$ cat config.mk
export PLATFORM = asap7
export DESIGN_NAME = imm_ext_pipe
export DESIGN_NICKNAME = d
export VERILOG_FILES = /design/src/rtl/imm_ext_pipe.sv
export SDC_FILE = /design/constraint.sdc
export NUM_CORES = 1
export LEC_CHECK = 0
export ABC_CLOCK_PERIOD_IN_PS = 340
export BUFFER_PORTS_ARGS = -buffer_cell BUFx2_ASAP7_75t_R
export CORE_ASPECT_RATIO = 1.25
export CORE_UTILIZATION = 58
export CORNER = TC
export DETAILED_ROUTE_END_ITERATION = 16
export PLACE_DENSITY = 0.82
export SYNTH_ARGS = -nofsm -noshare
export SYNTH_HDL_FRONTEND = slang
export SYNTH_SLANG_ARGS = --single-unit
export TNS_END_PERCENT = 20
$ cat constraint.sdc
# times in ps, capacitances in fF
create_clock -name clk -period 340 [get_ports clk]
set_clock_uncertainty 5 [all_clocks]
set_input_delay 0 -clock clk [delete_from_list [all_inputs] [get_ports clk]]
set_output_delay 0 -clock clk [all_outputs]
set_load 2 [all_outputs]
$ cat src/rtl/imm_ext_pipe.sv
// imm_ext_pipe: registered immediate extender with valid/ready handshake and 2-entry skid buffer
// Ports: clk/rstn (async active-low), in_valid/in_ready/in_imm/in_op/in_tag (producer side),
//        out_valid/out_ready/out_data/out_tag/out_bad_op (consumer side), flush (sync drop of all
//        held beats and the current input), occupancy (beats held, 0..2).
module imm_ext_pipe #(
  parameter int IMM_W     = 16,
  parameter int DATA_W    = 32,
  parameter int TAG_W     = 5,
  parameter int SHAMT_LSB = 6,
  parameter int SHAMT_W   = 5
) (
  input  logic              clk,
  input  logic              rstn,
  input  logic              in_valid,
  output logic              in_ready,
  input  logic [IMM_W-1:0]  in_imm,
  input  logic [2:0]        in_op,
  input  logic [TAG_W-1:0]  in_tag,
  output logic              out_valid,
  input  logic              out_ready,
  output logic [DATA_W-1:0] out_data,
  output logic [TAG_W-1:0]  out_tag,
  output logic              out_bad_op,
  input  logic              flush,
  output logic [1:0]        occupancy
);
  logic [DATA_W-1:0] sx, ext;
  logic              bad, acc, drn;
  logic              ov_q, ov_d, ob_q, ob_d, sv_q, sv_d, sb_q, sb_d;
  logic [DATA_W-1:0] od_q, od_d, sd_q, sd_d;
  logic [TAG_W-1:0]  ot_q, ot_d, st_q, st_d;
  always_comb begin
    sx  = {{(DATA_W-IMM_W){in_imm[IMM_W-1]}}, in_imm};
    bad = in_op > 3'd4;
    ext = in_op == 3'd0 ? {{(DATA_W-IMM_W){1'b0}}, in_imm} :
          in_op == 3'd1 ? sx :
          in_op == 3'd2 ? {in_imm, {(DATA_W-IMM_W){1'b0}}} :
          in_op == 3'd3 ? {sx[DATA_W-3:0], 2'b00} :
          in_op == 3'd4 ? {{(DATA_W-SHAMT_W){1'b0}}, in_imm[SHAMT_LSB +: SHAMT_W]} : '0;
  end
  // in_ready comes straight from the skid flop, so out_ready never reaches it combinationally
  assign in_ready  = ~sv_q;
  assign acc       = in_valid & in_ready & ~flush;
  assign drn       = ~ov_q | out_ready;
  assign out_valid = ov_q;
  assign out_data  = od_q;
  assign out_tag   = ot_q;
  assign out_bad_op = ob_q;
  assign occupancy = {1'b0, ov_q} + {1'b0, sv_q};
  always_comb begin
    ov_d = ov_q; od_d = od_q; ot_d = ot_q; ob_d = ob_q;
    sv_d = sv_q; sd_d = sd_q; st_d = st_q; sb_d = sb_q;
    if (flush) begin
      ov_d = 1'b0;
      sv_d = 1'b0;
    end else if (sv_q && drn) begin
      ov_d = 1'b1; od_d = sd_q; ot_d = st_q; ob_d = sb_q;
      sv_d = 1'b0;
    end else if (acc && drn) begin
      ov_d = 1'b1; od_d = ext; ot_d = in_tag; ob_d = bad;
    end else if (acc) begin
      sv_d = 1'b1; sd_d = ext; st_d = in_tag; sb_d = bad;
    end else if (ov_q && out_ready) begin
      ov_d = 1'b0;
    end
  end
  always_ff @(posedge clk or negedge rstn) begin
    if (!rstn) begin
      ov_q <= 1'b0; od_q <= '0; ot_q <= '0; ob_q <= 1'b0;
      sv_q <= 1'b0; sd_q <= '0; st_q <= '0; sb_q <= 1'b0;
    end else begin
      ov_q <= ov_d; od_q <= od_d; ot_q <= ot_d; ob_q <= ob_d;
      sv_q <= sv_d; sd_q <= sd_d; st_q <= st_d; sb_q <= sb_d;
    end
  end
endmodule

$ cat asap7_excerpts/config.mk
# From asap7/config.mk (excerpt)
# The design's config.mk overrides what is set with ?=.
export DONT_USE_CELLS          = *x1p*_ASAP7* *xp*_ASAP7*
export DONT_USE_CELLS          += SDF* ICG*
export PLACE_DENSITY ?= 0.60
export MIN_ROUTING_LAYER       ?= M2
export MIN_CLK_ROUTING_LAYER   ?= M4
export MAX_ROUTING_LAYER       ?= M7
$ cat asap7_excerpts/tech.lef
# From asap7/lef/asap7_tech_1x_201209.lef (excerpt)
LAYER M2
  TYPE ROUTING ;
  DIRECTION HORIZONTAL ;
  WIDTH 0.018 ;
  PITCH 0.045 0.036 ;
END M2
LAYER M3
  TYPE ROUTING ;
  DIRECTION VERTICAL ;
  PITCH 0.036 ;
  WIDTH 0.018 ;
END M3
LAYER M4
  TYPE ROUTING ;
  DIRECTION HORIZONTAL ;
  PITCH 0.048 ;
  WIDTH 0.024 ;
END M4
LAYER M5
  TYPE ROUTING ;
  DIRECTION VERTICAL ;
  PITCH 0.048 ;
  WIDTH 0.024 ;
END M5
LAYER M6
  TYPE ROUTING ;
  DIRECTION HORIZONTAL ;
  PITCH 0.064 ;
  WIDTH 0.032 ;
END M6
LAYER M7
  TYPE ROUTING ;
  DIRECTION VERTICAL ;
  PITCH 0.064 ;
  WIDTH 0.032 ;
  TYPE ROUTING ;
  DIRECTION VERTICAL ;
END M7
# From asap7/lef/asap7sc7p5t_28_R_1x_220121a.lef (excerpt)
SITE asap7sc7p5t
  CLASS CORE ;
  SIZE 0.054 BY 0.270 ;
END asap7sc7p5t
$ cat asap7_excerpts/setRC.tcl
# From asap7/setRC.tcl (excerpt)
# Resistance in kohm and capacitance in fF, per um of wire. Final timing uses extracted values instead.
set_layer_rc -layer M2 -resistance 4.62311E-02 -capacitance 1.84542E-01
set_layer_rc -layer M3 -resistance 3.63251E-02 -capacitance 1.53955E-01
set_layer_rc -layer M4 -resistance 2.03083E-02 -capacitance 1.89434E-01
set_layer_rc -layer M5 -resistance 1.93005E-02 -capacitance 1.71593E-01
set_layer_rc -layer M6 -resistance 1.18619E-02 -capacitance 1.76146E-01
set_layer_rc -layer M7 -resistance 1.25311E-02 -capacitance 1.47030E-01
set_wire_rc -signal -resistance 3.23151E-02 -capacitance 1.73323E-01
set_wire_rc -clock -resistance 5.13971E-02 -capacitance 1.44549E-01
$ cat asap7_excerpts/cells.lib
/* An excerpt, not the whole library; the values are those that the flow read. Cells: for some kinds
   of gate, the type with the most instances after synthesis of run 1. Some cells of the worst setup
   path after synthesis of run 1 are included. Some of that path's arcs have their delay table, with
   only the index points near the path's slews and loads. Where several tables fit an arc's edges,
   the slowest sets its delay; tables that set no delay on this path are left out. The other tables
   are samples, cut to their first index points. All files have the units and conditions of the
   first. Other cells, attributes and tables are omitted. */
/* asap7/lib/NLDM/asap7sc7p5t_INVBUF_RVT_TT_nldm_220122.lib.gz */
library (asap7sc7p5t_INVBUF_RVT_TT_nldm_211120) {
  delay_model : table_lookup;
  capacitive_load_unit (1,ff);
  leakage_power_unit : "1pW";
  time_unit : "1ps";
  voltage_unit : "1V";
  nom_temperature : 25;
  nom_voltage : 0.7;
  operating_conditions (PVT_0P7V_25C) {
    process : 1;
    temperature : 25;
    voltage : 0.7;
  }
  lu_table_template (delay_template_7x7_x1) {
    variable_1 : input_net_transition;
    variable_2 : total_output_net_capacitance;
  }
  power_lut_template (power_template_7x7_x1) {
    variable_1 : input_transition_time;
    variable_2 : total_output_net_capacitance;
  }
  cell (BUFx12f_ASAP7_75t_R) {
    area : 0.26244;
    pin (Y) {
      direction : output;
      function : "A";
      max_capacitance : 368.64;
      timing () {
        related_pin : "A";
        timing_sense : positive_unate;
        timing_type : combinational;
        cell_fall (delay_template_7x7_x1) {
          index_1 ("5, 10, 20");
          index_2 ("5.76, 11.52");
          values ( \
            "16.2531, 18.6136", \
            "18.1214, 20.4883", \
            "21.6225, 23.9807" \
          );
        }
      }
    }
    pin (A) {
      direction : input;
      capacitance : 2.34288;
    }
  }
  cell (BUFx6f_ASAP7_75t_R) {
    area : 0.1458;
    pin (Y) {
      direction : output;
      function : "A";
      max_capacitance : 184.32;
      timing () {
        related_pin : "A";
        timing_sense : positive_unate;
        timing_type : combinational;
        cell_rise (delay_template_7x7_x1) {
          index_1 ("20, 40, 80");
          index_2 ("5.76, 11.52");
          values ( \
            "22.1322, 26.3731", \
            "27.1907, 31.4782", \
            "34.1041, 38.4662" \
          );
        }
        cell_fall (delay_template_7x7_x1) {
          index_1 ("20, 40");
          index_2 ("2.88, 5.76, 11.52");
          values ( \
            "21.2604, 23.4789, 27.2467", \
            "27.2737, 29.6023, 33.501" \
          );
        }
      }
    }
    pin (A) {
      direction : input;
      capacitance : 1.20287;
    }
  }
  cell (INVx1_ASAP7_75t_R) {
    area : 0.04374;
    leakage_power () {
      value : 51.1588;
    }
    pin (Y) {
      direction : output;
      function : "!A";
      max_capacitance : 46.08;
      internal_power () {
        related_pin : "A";
        rise_power (power_template_7x7_x1) {
          index_1 ("5, 10, 20");
          index_2 ("0.72, 1.44");
          values ( \
            "0.121576, 0.124757", \
            "0.116237, 0.119238", \
            "0.114365, 0.116262" \
          );
        }
      }
    }
    pin (A) {
      direction : input;
      capacitance : 0.619928;
    }
  }
  cell (INVx2_ASAP7_75t_R) {
    area : 0.05832;
    pin (Y) {
      direction : output;
      function : "!A";
      max_capacitance : 92.16;
      timing () {
        related_pin : "A";
        timing_sense : negative_unate;
        timing_type : combinational;
        cell_fall (delay_template_7x7_x1) {
          index_1 ("10, 20");
          index_2 ("1.44, 2.88");
          values ( \
            "7.30973, 9.83937", \
            "9.59509, 12.9774" \
          );
        }
      }
    }
    pin (A) {
      direction : input;
      capacitance : 1.19281;
    }
  }
}
/* asap7/lib/NLDM/asap7sc7p5t_OA_RVT_TT_nldm_211120.lib.gz */
library (asap7sc7p5t_OA_RVT_TT_nldm_211120) {
  lu_table_template (delay_template_7x7_x1) {
    variable_1 : input_net_transition;
    variable_2 : total_output_net_capacitance;
  }
  cell (OAI21x1_ASAP7_75t_R) {
    area : 0.11664;
    pin (Y) {
      direction : output;
      function : "(!A1 * !A2) + (!B)";
      max_capacitance : 46.08;
      timing () {
        related_pin : "B";
        timing_sense : negative_unate;
        timing_type : combinational;
        when : "(!A1 * A2)";
        cell_rise (delay_template_7x7_x1) {
          index_1 ("10, 20");
          index_2 ("0.72, 1.44");
          values ( \
            "7.60253, 9.22537", \
            "10.0604, 12.2765" \
          );
        }
      }
    }
    pin (A1) {
      direction : input;
      capacitance : 1.1124;
    }
    pin (A2) {
      direction : input;
      capacitance : 0.952497;
    }
    pin (B) {
      direction : input;
      capacitance : 1.25069;
    }
  }
}
/* asap7/lib/NLDM/asap7sc7p5t_SEQ_RVT_TT_nldm_220123.lib */
library (asap7sc7p5t_SEQ_RVT_TT_nldm_220123) {
  lu_table_template (delay_template_7x7) {
    variable_1 : input_net_transition;
    variable_2 : total_output_net_capacitance;
  }
  power_lut_template (passive_power_template_7x1) {
    variable_1 : input_transition_time;
  }
  cell (DFFASRHQNx1_ASAP7_75t_R) {
    area : 0.37908;
    leakage_power () {
      value : 288.555;
    }
    pin (QN) {
      direction : output;
      function : "IQN";
      max_capacitance : 46.08;
      timing () {
        related_pin : "CLK";
        timing_sense : non_unate;
        timing_type : rising_edge;
        cell_rise (delay_template_7x7) {
          index_1 ("5, 10, 20");
          index_2 ("1.44, 2.88, 5.76, 11.52");
          values ( \
            "56.4726, 65.0016, 79.1087, 103.387", \
            "58.1956, 66.7304, 80.8384, 105.117", \
            "61.5683, 70.0939, 84.197, 108.496" \
          );
        }
      }
    }
    pin (CLK) {
      direction : input;
      capacitance : 0.462899;
      internal_power () {
        when : "(!D * !RESETN * !SETN * !QN)";
        rise_power (passive_power_template_7x1) {
          index_1 ("5, 10, 20");
          values ( \
            "0.267014, 0.264108, 0.259228" \
          );
        }
      }
    }
    pin (D) {
      direction : input;
      capacitance : 0.561679;
    }
    pin (RESETN) {
      direction : input;
      capacitance : 0.73979;
    }
    pin (SETN) {
      direction : input;
      capacitance : 1.07945;
    }
    ff (IQN,IQNN) {
      clear : "!SETN";
      clocked_on : "CLK";
      next_state : "!D";
      preset : "!RESETN";
    }
  }
}
/* asap7/lib/NLDM/asap7sc7p5t_SIMPLE_RVT_TT_nldm_211120.lib.gz */
library (asap7sc7p5t_SIMPLE_RVT_TT_nldm_211120) {
  lu_table_template (delay_template_7x7_x1) {
    variable_1 : input_net_transition;
    variable_2 : total_output_net_capacitance;
  }
  cell (NAND2x1_ASAP7_75t_R) {
    area : 0.08748;
    leakage_power () {
      value : 91.2355;
    }
    pin (Y) {
      direction : output;
      function : "(!A) + (!B)";
      max_capacitance : 46.08;
    }
    pin (A) {
      direction : input;
      capacitance : 0.990183;
    }
    pin (B) {
      direction : input;
      capacitance : 0.990331;
    }
  }
  cell (OR5x1_ASAP7_75t_R) {
    area : 0.11664;
    pin (Y) {
      direction : output;
      function : "(A) + (B) + (C) + (D) + (E)";
      max_capacitance : 46.08;
      timing () {
        related_pin : "A";
        timing_sense : positive_unate;
        timing_type : combinational;
        cell_fall (delay_template_7x7_x1) {
          index_1 ("5, 10, 20");
          index_2 ("0.72, 1.44");
          values ( \
            "36.8071, 41.353", \
            "37.5952, 42.1319", \
            "39.6662, 44.2094" \
          );
        }
      }
    }
    pin (A) {
      direction : input;
      capacitance : 0.516661;
    }
    pin (B) {
      direction : input;
      capacitance : 0.469667;
    }
    pin (C) {
      direction : input;
      capacitance : 0.468006;
    }
    pin (D) {
      direction : input;
      capacitance : 0.468636;
    }
    pin (E) {
      direction : input;
      capacitance : 0.505944;
    }
  }
}
==> Yosys cells after proc, flatten, opt, wreduce, memory -nomap -nowiden <==
Cells that the tools add are included.
{ "totals": {"inputBits": 29, "output_inout_bits": 42, "register_bits": 78} }
{ "classes": {"n_addsub": 1, "n_mux": 20, "n_reduce_logical": 11, "eq_ne": 6, "n_bitwise": 8, "n_lt_le_gt_ge": 1} }
{ "op_table": {"columns": ["op", "count"], "rows": [
  ["$mux 32", 6],
  ["$mux 5", 3],
  ["$mux 1", 11],
  ["$eq 3x2->1 const B", 2],
  ["$reduce_and 2->1", 3],
  ["$not 1->1", 5],
  ["$ne 4x2->1 const B", 1],
  ["$reduce_and 4->1", 1],
  ["$reduce_bool 4->1", 1],
  ["$eq 3x1->1 const B", 1],
  ["$eq 3x3->1 const B", 1],
  ["$gt 3x3->1 const B", 1],
  ["$logic_and 1x1->1", 3],
  ["$logic_not 3->1", 1],
  ["$ne 3x3->1 const B", 1],
  ["$reduce_bool 3->1", 1],
  ["$add 1x1->2", 1],
  ["$and 1x1->1", 2],
  ["$reduce_bool 2->1", 1],
  ["$or 1x1->1", 1]
]} }

==> Logic depth before layout (Yosys ltp) <==
Gate-level depths: netlist of run 1.
{ "logic_depth": {"word_depth": 8, "mapped_depth": 7, "mapped_depth_nobuf": 4} }

==> Worst setup path after synthesis of run 1 <==
Ideal clock, no wire load.
{ "synth_timing": {"kind": "reg2reg", "from": "register sv_q", "to": "register sd_q[16]", "path_slack_ps": 81.2, "setup_time_ps": 26.8, "required_time_ps": 308.2, "stages_incl_launch_ff": 8, "arrival_ps": 227.0, "synth_period_minus_slack_ps": 258.8, "path_cell_list": "DFFASRHQNx1 -> BUFx6f -> INVx2 -> OR5x1 -> BUFx6f -> BUFx12f -> OR3x1 -> OAI21x1"} }
{ "synth_via": {"elab_chain_cells": 6} }
{ "synth_lines": {"columns": ["element", "line_no", "text"], "rows": [
  ["start, declared", "29", "logic ov_q, ov_d, ob_q, ob_d, sv_q, sv_d, sb_q, sb_d;"],
  ["start signal, assigned", "70", "sv_q <= 1'b0; sd_q <= '0; st_q <= '0; sb_q <= 1'b0;"],
  ["start signal, assigned", "73", "sv_q <= sv_d; sd_q <= sd_d; st_q <= st_d; sb_q <= sb_d;"],
  ["$not 1->1", "42", "assign in_ready = ~sv_q;"],
  ["$and 1x1->1 (2 in a row)", "43", "assign acc = in_valid & in_ready & ~flush;"],
  ["$logic_and 1x1->1", "59", "end else if (acc && drn) begin"],
  ["$not 1->1 (no line)", null, null],
  ["$reduce_and 4->1 (no line) (*)", null, null],
  ["end signal, assigned", "70", null],
  ["end signal, assigned", "73", null],
  ["end, declared", "30", "logic [DATA_W-1:0] od_q, od_d, sd_q, sd_d;"]
]} }
Every way passes the cells marked *; elsewhere a longest branch is shown, timed or not.
A chain may end at the register's enable or synchronous reset.

==> Worst setup path in the final report of run 1 <==
{ "layout_timing": {"from": "register sv_q", "to": "register sd_q[14]"} }
The elaborated chain is that of the path after synthesis.

==> Cells and area after synthesis of run 1, for the excerpt's cell types <==
{ "synth_cell_usage": {"columns": ["cell", "count", "total_area_um2"], "rows": [
  ["DFFASRHQNx1", 78, 29.568],
  ["INVx1", 69, 3.018],
  ["NAND2x1", 34, 2.974],
  ["OAI21x1", 24, 2.799],
  ["BUFx6f", 4, 0.583],
  ["BUFx12f", 1, 0.262],
  ["OR5x1", 1, 0.117],
  ["INVx2", 1, 0.058],
  ["types not in the excerpt (22)", 213, 21.885],
  ["total", 425, 61.265]
]} }

==> Slew, load and delay along the worst setup path after synthesis of run 1 <==
Ideal clock, no wire load.
{ "synth_launch": {"kind": "reg2reg", "launch_clk_at_ps": 0.0} }
{ "synth_arcs": {"columns": ["cell", "pins", "edge_in_out", "input_slew_ps", "fanout", "load_fF", "cell_delay_ps"], "rows": [
  ["DFFASRHQNx1", "CLK -> QN", "rise -> rise", 0.0, 2, 3.20, 64.8],
  ["BUFx6f", "A -> Y", "rise -> rise", 42.0, 9, 6.24, 27.9],
  ["INVx2", "A -> Y", "rise -> fall", 14.5, 4, 2.12, 9.7],
  ["OR5x1", "A -> Y", "fall -> fall", 10.5, 1, 1.20, 40.7],
  ["BUFx6f", "A -> Y", "fall -> fall", 20.5, 10, 7.72, 24.9],
  ["BUFx12f", "A -> Y", "fall -> fall", 13.6, 10, 9.09, 20.8],
  ["OR3x1", "A -> Y", "fall -> fall", 10.7, 1, 1.25, 29.6],
  ["OAI21x1", "B -> Y", "fall -> rise", 15.6, 1, 0.56, 8.5]
]} }
{ "synth_path_end": {"arrival_ps": 227.0, "required_time_ps": 308.2, "path_slack_ps": 81.2} }

==> impl_metrics.json, run 1 <==
{
  "dieArea_um2": 151,
  "grt_pass1_vias": 4537,
  "drt_iter0_drc": 196,
  "clock_path_buffers": 2,
  "drc": 0,
  "fillers": 514,
  "drv_cap": 0,
  "synth_largest_area_cell": "DFFASRHQNx1",
  "vdd_drop_max_mv": 3.45,
  "grt_pass1_wl_um": 2160,
  "final_max_slew_viol_count": 0,
  "fmax_mhz": 3410,
  "synth.avg_cell_area_um2": 0.144,
  "yosysTopAreaCellShare_pct": 48.3,
  "grt_overflow": 0,
  "die_y_um": 13.5,
  "setup_ws_ps": 47.1,
  "root_buffer": "BUFx4",
  "vias": 5062,
  "cp_top_family": "buffers and inverters",
  "synth_seq_cells": 78,
  "slew_headroom_pct": 59.6,
  "worstPathArrival_ps": 335,
  "critical_path_class": "register to register",
  "p_leak_uw": 0.0535,
  "postRouteWirelength_um": 1350,
  "hp-class": "input port to asynchronous set/reset pin",
  "clk_pin_slew_worst_paths_ps": 23,
  "ys_warn_count": 1,
  "via_per_inst": 7.01,
  "pre_cts_slack_ps": 65.1,
  "drive_gt1_share_pct": 33.4,
  "cp.depth": 7,
  "reg2reg_depth": 7,
  "grt_max_degree": 79,
  "status": "completed",
  "grt_use_total_pct": 11.2,
  "postCtsSetupRepairBufs": 0,
  "synth_ff_type": "DFFASRHQNx1",
  "port_buffers": 70,
  "tightestPinTransition_ps": 129,
  "tns_ps": 0,
  "hold_viol": 0,
  "crit_path_cell_trace": "INVx2 -> OR5x1 -> BUFx6f -> BUFx6f -> NOR2x1 -> BUFx2 -> AOI21x1",
  "syn2layout_area_growth_pct": 26.5,
  "synthCells": 425,
  "numCtsBuffers": 9,
  "clk_latency_ps": 64,
  "start_util_pct": 59.2,
  "crit_path_max_fanout": 41,
  "yosysMostFrequentCell": "DFFASRHQNx1",
  "ys_seq_area_share_pct": 48.3,
  "synthTopCellsByArea": "DFFASRHQNx1 (48%), AO32x1 (5.3%), INVx1 (4.9%)",
  "cts_tree": "built",
  "dp_hpwl_um": 877,
  "crit_slowest_cell": "DFFASRHQNx1",
  "chipWidth_um": 11.2,
  "rows": 42,
  "wl_per_cell_um": 1.87,
  "place_congestion": 0.555,
  "finalCritPeriodShare_pct": 86.1,
  "nets": 662,
  "diodes": 0,
  "fin_crit_ps": 293,
  "synthTopCellsByCount": "DFFASRHQNx1 (78), INVx1 (69), NAND2x1 (34)",
  "crit_top_cell": "BUFx6f",
  "multi_input_area_um2": 25.3,
  "cts_hold_buf": 73,
  "firstDrtPassIters": 4,
  "antenna_left": 0,
  "crit_required_ps": 382,
  "synth.distinct_cells": 30,
  "rsz0062_at_grt": "no",
  "p_per_area_nw_per_um2": 9110,
  "htree_levels": 3,
  "async_flop_share_pct": 100,
  "cp_num_buf_inv": 4,
  "critical_path.max_stage_delay_ps": 87,
  "setup_violations": 0,
  "end_kind": "register",
  "syn_area_um2": 61.3,
  "ios": 71,
  "coreArea_um2": 103,
  "ff_latch_area_um2": 29.6,
  "clock_sinks": 78,
  "startpoint_type": "register"
}
-- kinds of logic (layout without fill, tap and decap cells) --
family                 Yosys count  count (layout)  share of synthesized area, %
AO/OA/AOI/OAI                  134             134                          25.1
buffers and inverters          106             242                          10.4
AND/OR/NAND/NOR                105             105                          15.9
flip-flops                      78              78                          48.3
other                            1              78                        0.0714
XOR/XNOR                         1               1                         0.262
-- worst register-to-register path, stage delays in order, from the launching register on --
cell and delay, ps:
DFFASRHQNx1 87, INVx2 18, OR5x1 24, BUFx6f 40, BUFx6f 49, NOR2x1 21, BUFx2 22, AOI21x1 11
-- power breakdown --
part	switching [µW]	internal [µW]
logic	100	88.6
clock network	92.3	92.0
registers	35.5	298
-- cells in the final DEF, fill, tap and decap left out, types with 3 or more instances in the layout --
master and count:
DFFASRHQNx1 78, OR2x2 4, AND2x2 4, BUFx6f 4
BUFx2 145, NOR2x1 13, AO32x1 28, OAI21x1 24
OAI22x1 3, NAND2x1 34, OA211x2 16, OR3x1 10
AND4x1 6, BUFx8 5, TIEHIx1 78, AOI21x1 24
INVx1 69, OA21x2 12, AO221x1 7, AND3x1 13
OR4x1 17, BUFx3 6, AO21x1 17, BUFx4 9
-- worst paths after layout --
| check | start | endpoint | slack (ps) |
|---|---|---|---|
| max | sv_q$_DFFE_PN0P_ | sd_q[14]$_DFFE_PN0P_ | 47 |
| min | rstn | st_q[4]$_DFFE_PN0P_ | 0.6 |
| max reg2reg | sv_q$_DFFE_PN0P_ | sd_q[14]$_DFFE_PN0P_ | 47 |
| min reg2reg | sb_q$_DFFE_PN0P_ | sb_q$_DFFE_PN0P_ | 50 |
| max in group asynchronous | rstn | sd_q[14]$_DFFE_PN0P_ | 290 |
| min in group clk | in_op[0] | sd_q[30]$_DFFE_PN0P_ | 3 |
-- area by class of cell --
class / count / area share (%)
Sequential cell: 78 / 38.1
Inverter: 71 / 4.06
Timing Repair Buffer: 155 / 15.2
Clock inverter: 2 / 0.207
Tie cell: 78 / 4.40
Clock buffer: 14 / 2.18
Multi-Input combinational cell: 240 / 32.6
Tap cell: 84 / 3.16
-- metrics by stage --
step                util (%)  cell area (µm²)  std cells  hold slack (ps)  total power, µW
floorplan                  -             64.6        502            -26.2              461
global placement        67.7             70.1        631             23.9              505
detailed placement      67.7             70.1        631             24.1              509
CTS                     74.8             77.4        720            0.468              704
global route            74.9             77.5        722            0.997              727
finish                  74.9             77.5        722            0.593              706
-- metal layers --
metal / up-vias / wire [µm] / GRT usage [%]
M1: 1809 / - / -
M2: 2662 / 385 / 22.3
M3: 469 / 705 / 23.4
M4: 122 / 151 / 2.80
M5: 0 / 109 / 6.35
M6: 0 / 0 / 0
M7: - / 0 / 0
-- sequential cells by signal, summed over array words and instances, names as in the netlist --
| name | flops |
|---|---|
| out_bad_op | 1 |
| out_data | 32 |
| out_tag | 5 |
| out_valid | 1 |
| sb_q | 1 |
| sd_q | 32 |
| st_q | 5 |
| sv_q | 1 |
(Power assumes the default switching activity.)
==> run 2, diff against run 1 <==
Settings changed: ABC_CLOCK_PERIOD_IN_PS 340 to 240, CORE_UTILIZATION 58 to 52, PLACE_DENSITY 0.82 to 0.78.
Clock period 340 ps to 240 ps, I/O delays scaled along.
==> impl_metrics.json, run 2 (same netlist as run 1, synthesis figures left out) <==
{
  "drive_gt1_share_pct": 35.8,
  "firstDrtPassIters": 6,
  "htree_levels": 3,
  "grt_max_degree": 79,
  "m3WireLength_um": 742,
  "nets": 681,
  "grt_overflow": 0,
  "clk_pin_slew_worst_paths_ps": 24,
  "clk_latency_ps": 64,
  "coreArea_um2": 115,
  "chipWidth_um": 11.7,
  "reg2reg_from": "out_valid$_DFFE_PN0P_",
  "top_layer_used": "M5",
  "status": "finished with violations",
  "setup_violations": 51,
  "via_per_inst": 6.74,
  "p_per_area_nw_per_um2": 12400,
  "hold_viol": 0,
  "clock_path_buffers": 2,
  "ios": 71,
  "wl_per_cell_um": 1.88,
  "hold_depth": 5,
  "hold_start": "in_op[1]",
  "worstPathArrival_ps": 291,
  "fin_crit_ps": 251,
  "p_leak_uw": 0.0599,
  "port_buffers": 70,
  "drt-m2-wl_um": 434,
  "holdPathEnd": "sd_q[16]$_DFFE_PN0P_",
  "final_max_slew_viol_count": 0,
  "cts_tree": "built",
  "diodes": 0,
  "clock_sinks": 78,
  "fmax_mhz": 3990,
  "grt_pass1_wl_um": 2200,
  "tightestPinTransition_ps": 149,
  "end_kind": "register",
  "finalCritPeriodShare_pct": 104,
  "drt_iter0_drc": 150,
  "fin_util_pct": 70.2,
  "die_y_um": 14.1,
  "syn2layout_area_growth_pct": 31.5,
  "numCtsBuffers": 9,
  "wl_m4_um": 156,
  "mostFrequentLayoutCells": "BUFx2 (142), DFFASRHQNx1 (78), TIEHIx1 (78)",
  "drv_cap": 0,
  "final_common_cell": "BUFx2",
  "failed_checks": "setup timing",
  "slew_headroom_pct": 53.5,
  "reg2reg_depth": 4,
  "dp_hpwl_um": 919,
  "dieArea_um2": 165,
  "grt_use_total_pct": 10.3,
  "holdWs_ps": 3.17,
  "drc": 0,
  "antenna_left": 0,
  "vdd_drop_max_mv": 4.32,
  "setup_ws_ps": -10.8,
  "root_buffer": "BUFx4",
  "layout.cells.non_filler": 745,
  "vias": 5023,
  "crit_required_ps": 280,
  "startpoint_type": "register",
  "rsz0062_at_grt": "yes",
  "rrSetupSlack_ps": -11,
  "start_util_pct": 53.4,
  "hp-class": "input port to register",
  "critical_path_class": "register to register",
  "grt_pass1_vias": 4636,
  "timing.rr.end": "sd_q[22]$_DFFE_PN0P_",
  "postRouteWirelength_um": 1400,
  "crit_path_max_fanout": 15,
  "place_congestion": 0.565,
  "rows": 44,
  "dp.cells": 647
}
-- run 2: changes by cell type in the layout (fill, tap and decap cells not counted), sizes merged --
cell,change
BUF,+19
-- run 2: power by group --
part,switching [µW],leakage [µW],total [µW],internal (µW)
clock,130,0.00217,254,124
combinational,144,0.0443,274,131
sequential,50.1,0.0135,472,422
total,324,0.0599,1000,677
-- run 2: stage by stage --
stage / setup TNS (ps) / setup WS [ps] / total power [µW] / instance area [µm²]
finish: -264 / -10.8 / 1000 / 80.6
global route: -406 / -13.7 / 1030 / 80.6
CTS: -59.8 / -5.17 / 995 / 79.2
detailed placement: -162 / -7.72 / 727 / 71.6
global placement: -49.6 / -3.38 / 720 / 71.6
floorplan: -189 / -17.5 / 655 / 65.0
-- run 2: timing repair --
item / 4_1_cts / 5_1_grt
hold buffers: 72 / 1
setup buffers: 1 / 3
setup endpoints to repair: 37 / 58
gates cloned: 0 / 5
pin swaps: 9 / 15
hold endpoints to repair: 140 / 3
-- run 2: worst max-delay path by stage --
stage                                    endpoint             startpoint  slack (ps)  cells past startpoint
after floorplan              sd_q[16]$_DFFE_PN0P_       sv_q$_DFFE_PN0P_         -17                      7
after global placement       sd_q[18]$_DFFE_PN0P_       sv_q$_DFFE_PN0P_          -3                      5
after detailed placement     sd_q[17]$_DFFE_PN0P_       sv_q$_DFFE_PN0P_          -8                      5
after CTS                 out_data[4]$_DFFE_PN0P_  out_valid$_DFFE_PN0P_          -5                      5
after global routing         sd_q[20]$_DFFE_PN0P_  out_valid$_DFFE_PN0P_         -14                      6
final                        sd_q[22]$_DFFE_PN0P_  out_valid$_DFFE_PN0P_         -11                      4
-- run 2: critical path, stage by stage, from the launching register on --
cell	delay, ps
DFFASRHQNx1	84
OR5x1	59
BUFx6f	30
BUFx12f	26
AOI21x1	16
-- run 2: metal layers --
metal  global-route usage [%]  up-vias
M1                          -     1847
M4                       3.13       75
M5                       3.40        0
M3                       22.5      400
M6                          0        0
M2                       20.8     2701
M7                          0        -
-- run 2: cell type report --
| cell class | count | area (µm²) |
|---|---|---|
| clock buffers | 14 | 1.62 |
| well taps | 88 | 2.57 |
| multi-input cells | 240 | 25.5 |
| tie cells | 78 | 3.41 |
| clock inverters | 2 | 0.160 |
| flip-flops and latches | 78 | 29.6 |
| inverters | 71 | 3.18 |
| fillers | 573 | 34.2 |
| repair buffers | 174 | 14.6 |
==> run 3, diff against run 2 <==
Settings changed: REMOVE_ABC_BUFFERS from default to 1.
==> impl_metrics.json, run 3 (same netlist as run 1, synthesis figures left out) <==
{
  "timing.rr.end": "out_data[3]$_DFFE_PN0P_",
  "holdPathEnd": "sd_q[31]$_DFFE_PN0P_",
  "grt_pass1_vias": 4668,
  "grtUsagem2_pct": 21.0,
  "fmax_mhz": 4110,
  "postRouteWirelength_um": 1340,
  "fillers": 600,
  "end_kind": "register",
  "setup_ws_ps": -3.15,
  "crit_required_ps": 293,
  "drc": 0,
  "grt_pass1_wl_um": 2180,
  "vias": 4968,
  "critical_path.max_stage_delay_ps": 65,
  "cp_num_buf_inv": 3,
  "p_per_area_nw_per_um2": 12800,
  "crit_slowest_cell": "DFFASRHQNx1",
  "critical_path_class": "register to register",
  "layout.cells.non_filler": 742,
  "chipWidth_um": 11.7,
  "wl_per_cell_um": 1.81,
  "hold_start": "out_ready",
  "clk_latency_ps": 63,
  "hold_depth": 4,
  "antenna_left": 0,
  "drv_cap": 0,
  "reg2reg_depth": 6,
  "die_y_um": 14.1,
  "ios": 71,
  "worstPathArrival_ps": 296,
  "grt.m4_usage_pct": 2.47,
  "port_buffers": 70,
  "hold_viol": 0,
  "slew_headroom_pct": 65.6,
  "fin_crit_ps": 243,
  "ff_latch_area_um2": 29.6,
  "tns_ps": -29.5,
  "dp_hpwl_um": 914,
  "crit_path_max_fanout": 5,
  "coreArea_um2": 115,
  "diodes": 0,
  "busiest_layer": "M3",
  "multi_input_area_um2": 25.3,
  "rows": 44,
  "dieArea_um2": 165,
  "rsz0062_at_grt": "yes",
  "tightestPinTransition_ps": 110,
  "setup_violations": 19,
  "finalCritPeriodShare_pct": 101,
  "final_max_slew_viol_count": 0,
  "hp-class": "input port to register",
  "p_leak_uw": 0.0582,
  "mostFrequentLayoutCells": "BUFx2 (139), DFFASRHQNx1 (78), TIEHIx1 (78)",
  "crit_path_cell_trace": "BUFx6f -> INVx3 -> AO221x2 -> BUFx3 -> OR3x1 -> OA211x2",
  "clock_sinks": 78,
  "nets": 678,
  "failed_checks": "setup timing",
  "vdd_drop_max_mv": 4.20,
  "grt_use_total_pct": 10.2,
  "dp.cells": 650,
  "grt_overflow": 0,
  "startpoint_type": "register",
  "status": "finished with violations",
  "cts_tree": "built",
  "htree_levels": 3,
  "syn2layout_area_growth_pct": 30.6,
  "start_util_pct": 53.4,
  "cp_top_family": "compound AO/OA/AOI/OAI gates",
  "root_buffer": "BUFx4",
  "clock_path_buffers": 2,
  "numCtsBuffers": 9,
  "m3_usage_pct": 22.4,
  "final_common_cell": "BUFx2",
  "drt_iter0_drc": 98,
  "rrSetupSlack_ps": -3,
  "place_congestion": 0.542,
  "drive_gt1_share_pct": 35.0,
  "via_per_inst": 6.70,
  "reg2reg_from": "out_valid$_DFFE_PN0P_",
  "holdWs_ps": 2.77,
  "grt_max_degree": 69,
  "firstDrtPassIters": 4,
  "clk_pin_slew_worst_paths_ps": 24
}
==> run 3: routing by layer <==
layer | up-vias | wire length [µm]
M7 | - | 0
M2 | 2630 | 416
M5 | 2 | 62
M4 | 78 | 156
M1 | 1841 | -
M3 | 417 | 706
M6 | 0 | 0
==> run 3: metrics by stage <==
stage / util, % / cell area (µm²) / total power (µW) / setup slack, ps
6_report: 69.7 / 80.0 / 1020 / -3.15
3_5_place_dp: 62.6 / 71.9 / 728 / -6.09
3_3_place_gp: 62.6 / 71.9 / 721 / -0.0209
2_1_floorplan: - / 61.4 / 643 / -283
5_1_grt: 69.7 / 80.0 / 1050 / -6.51
4_1_cts: 69.4 / 79.7 / 1020 / -3.40
==> run 3: report_power, final <==
part | switching [µW] | internal, µW
clock network | 130 | 150
registers | 49.3 | 422
logic | 142 | 129
total | 321 | 701
==> run 3: layout make-up <==
cell class / count / area share (%)
flip-flops and latches: 78 / 37.0
multi-input cells: 240 / 31.6
repair buffers: 171 / 17.5
tie cells: 78 / 4.27
inverters: 71 / 3.94
well taps: 88 / 3.21
clock buffers: 15 / 2.41
clock inverters: 1 / 0.109
==> run 3: worst register-to-register path, stage by stage (launching register included) <==
cell and delay, ps:
DFFASRHQNx1 65, BUFx6f 24, INVx3 7, AO221x2 43, BUFx3 29, OR3x1 29
OA211x2 37
==> run 3: worst max path at each step <==
| stage | from | end | slack (ps) | cells after the start |
|---|---|---|---|---|
| 2_1_floorplan | sv_q$_DFFE_PN0P_ | sd_q[16]$_DFFE_PN0P_ | -283 | 4 |
| 3_3_place_gp | out_valid$_DFFE_PN0P_ | out_data[28]$_DFFE_PN0P_ | -0.02 | 7 |
| 3_5_place_dp | out_valid$_DFFE_PN0P_ | out_data[28]$_DFFE_PN0P_ | -6 | 7 |
| 4_1_cts | out_valid$_DFFE_PN0P_ | out_data[3]$_DFFE_PN0P_ | -3 | 6 |
| 5_1_grt | out_valid$_DFFE_PN0P_ | out_data[3]$_DFFE_PN0P_ | -7 | 6 |
| 6_report | out_valid$_DFFE_PN0P_ | out_data[3]$_DFFE_PN0P_ | -3 | 6 |
==> run 3: timing repair <==
action / CTS / global route
hold endpoints to repair: 142 / 0
gates cloned: 1 / 1
setup buffers: 3 / 1
hold buffers: 70 / 0
pin swaps: 18 / 7
setup endpoints to repair: 18 / 41
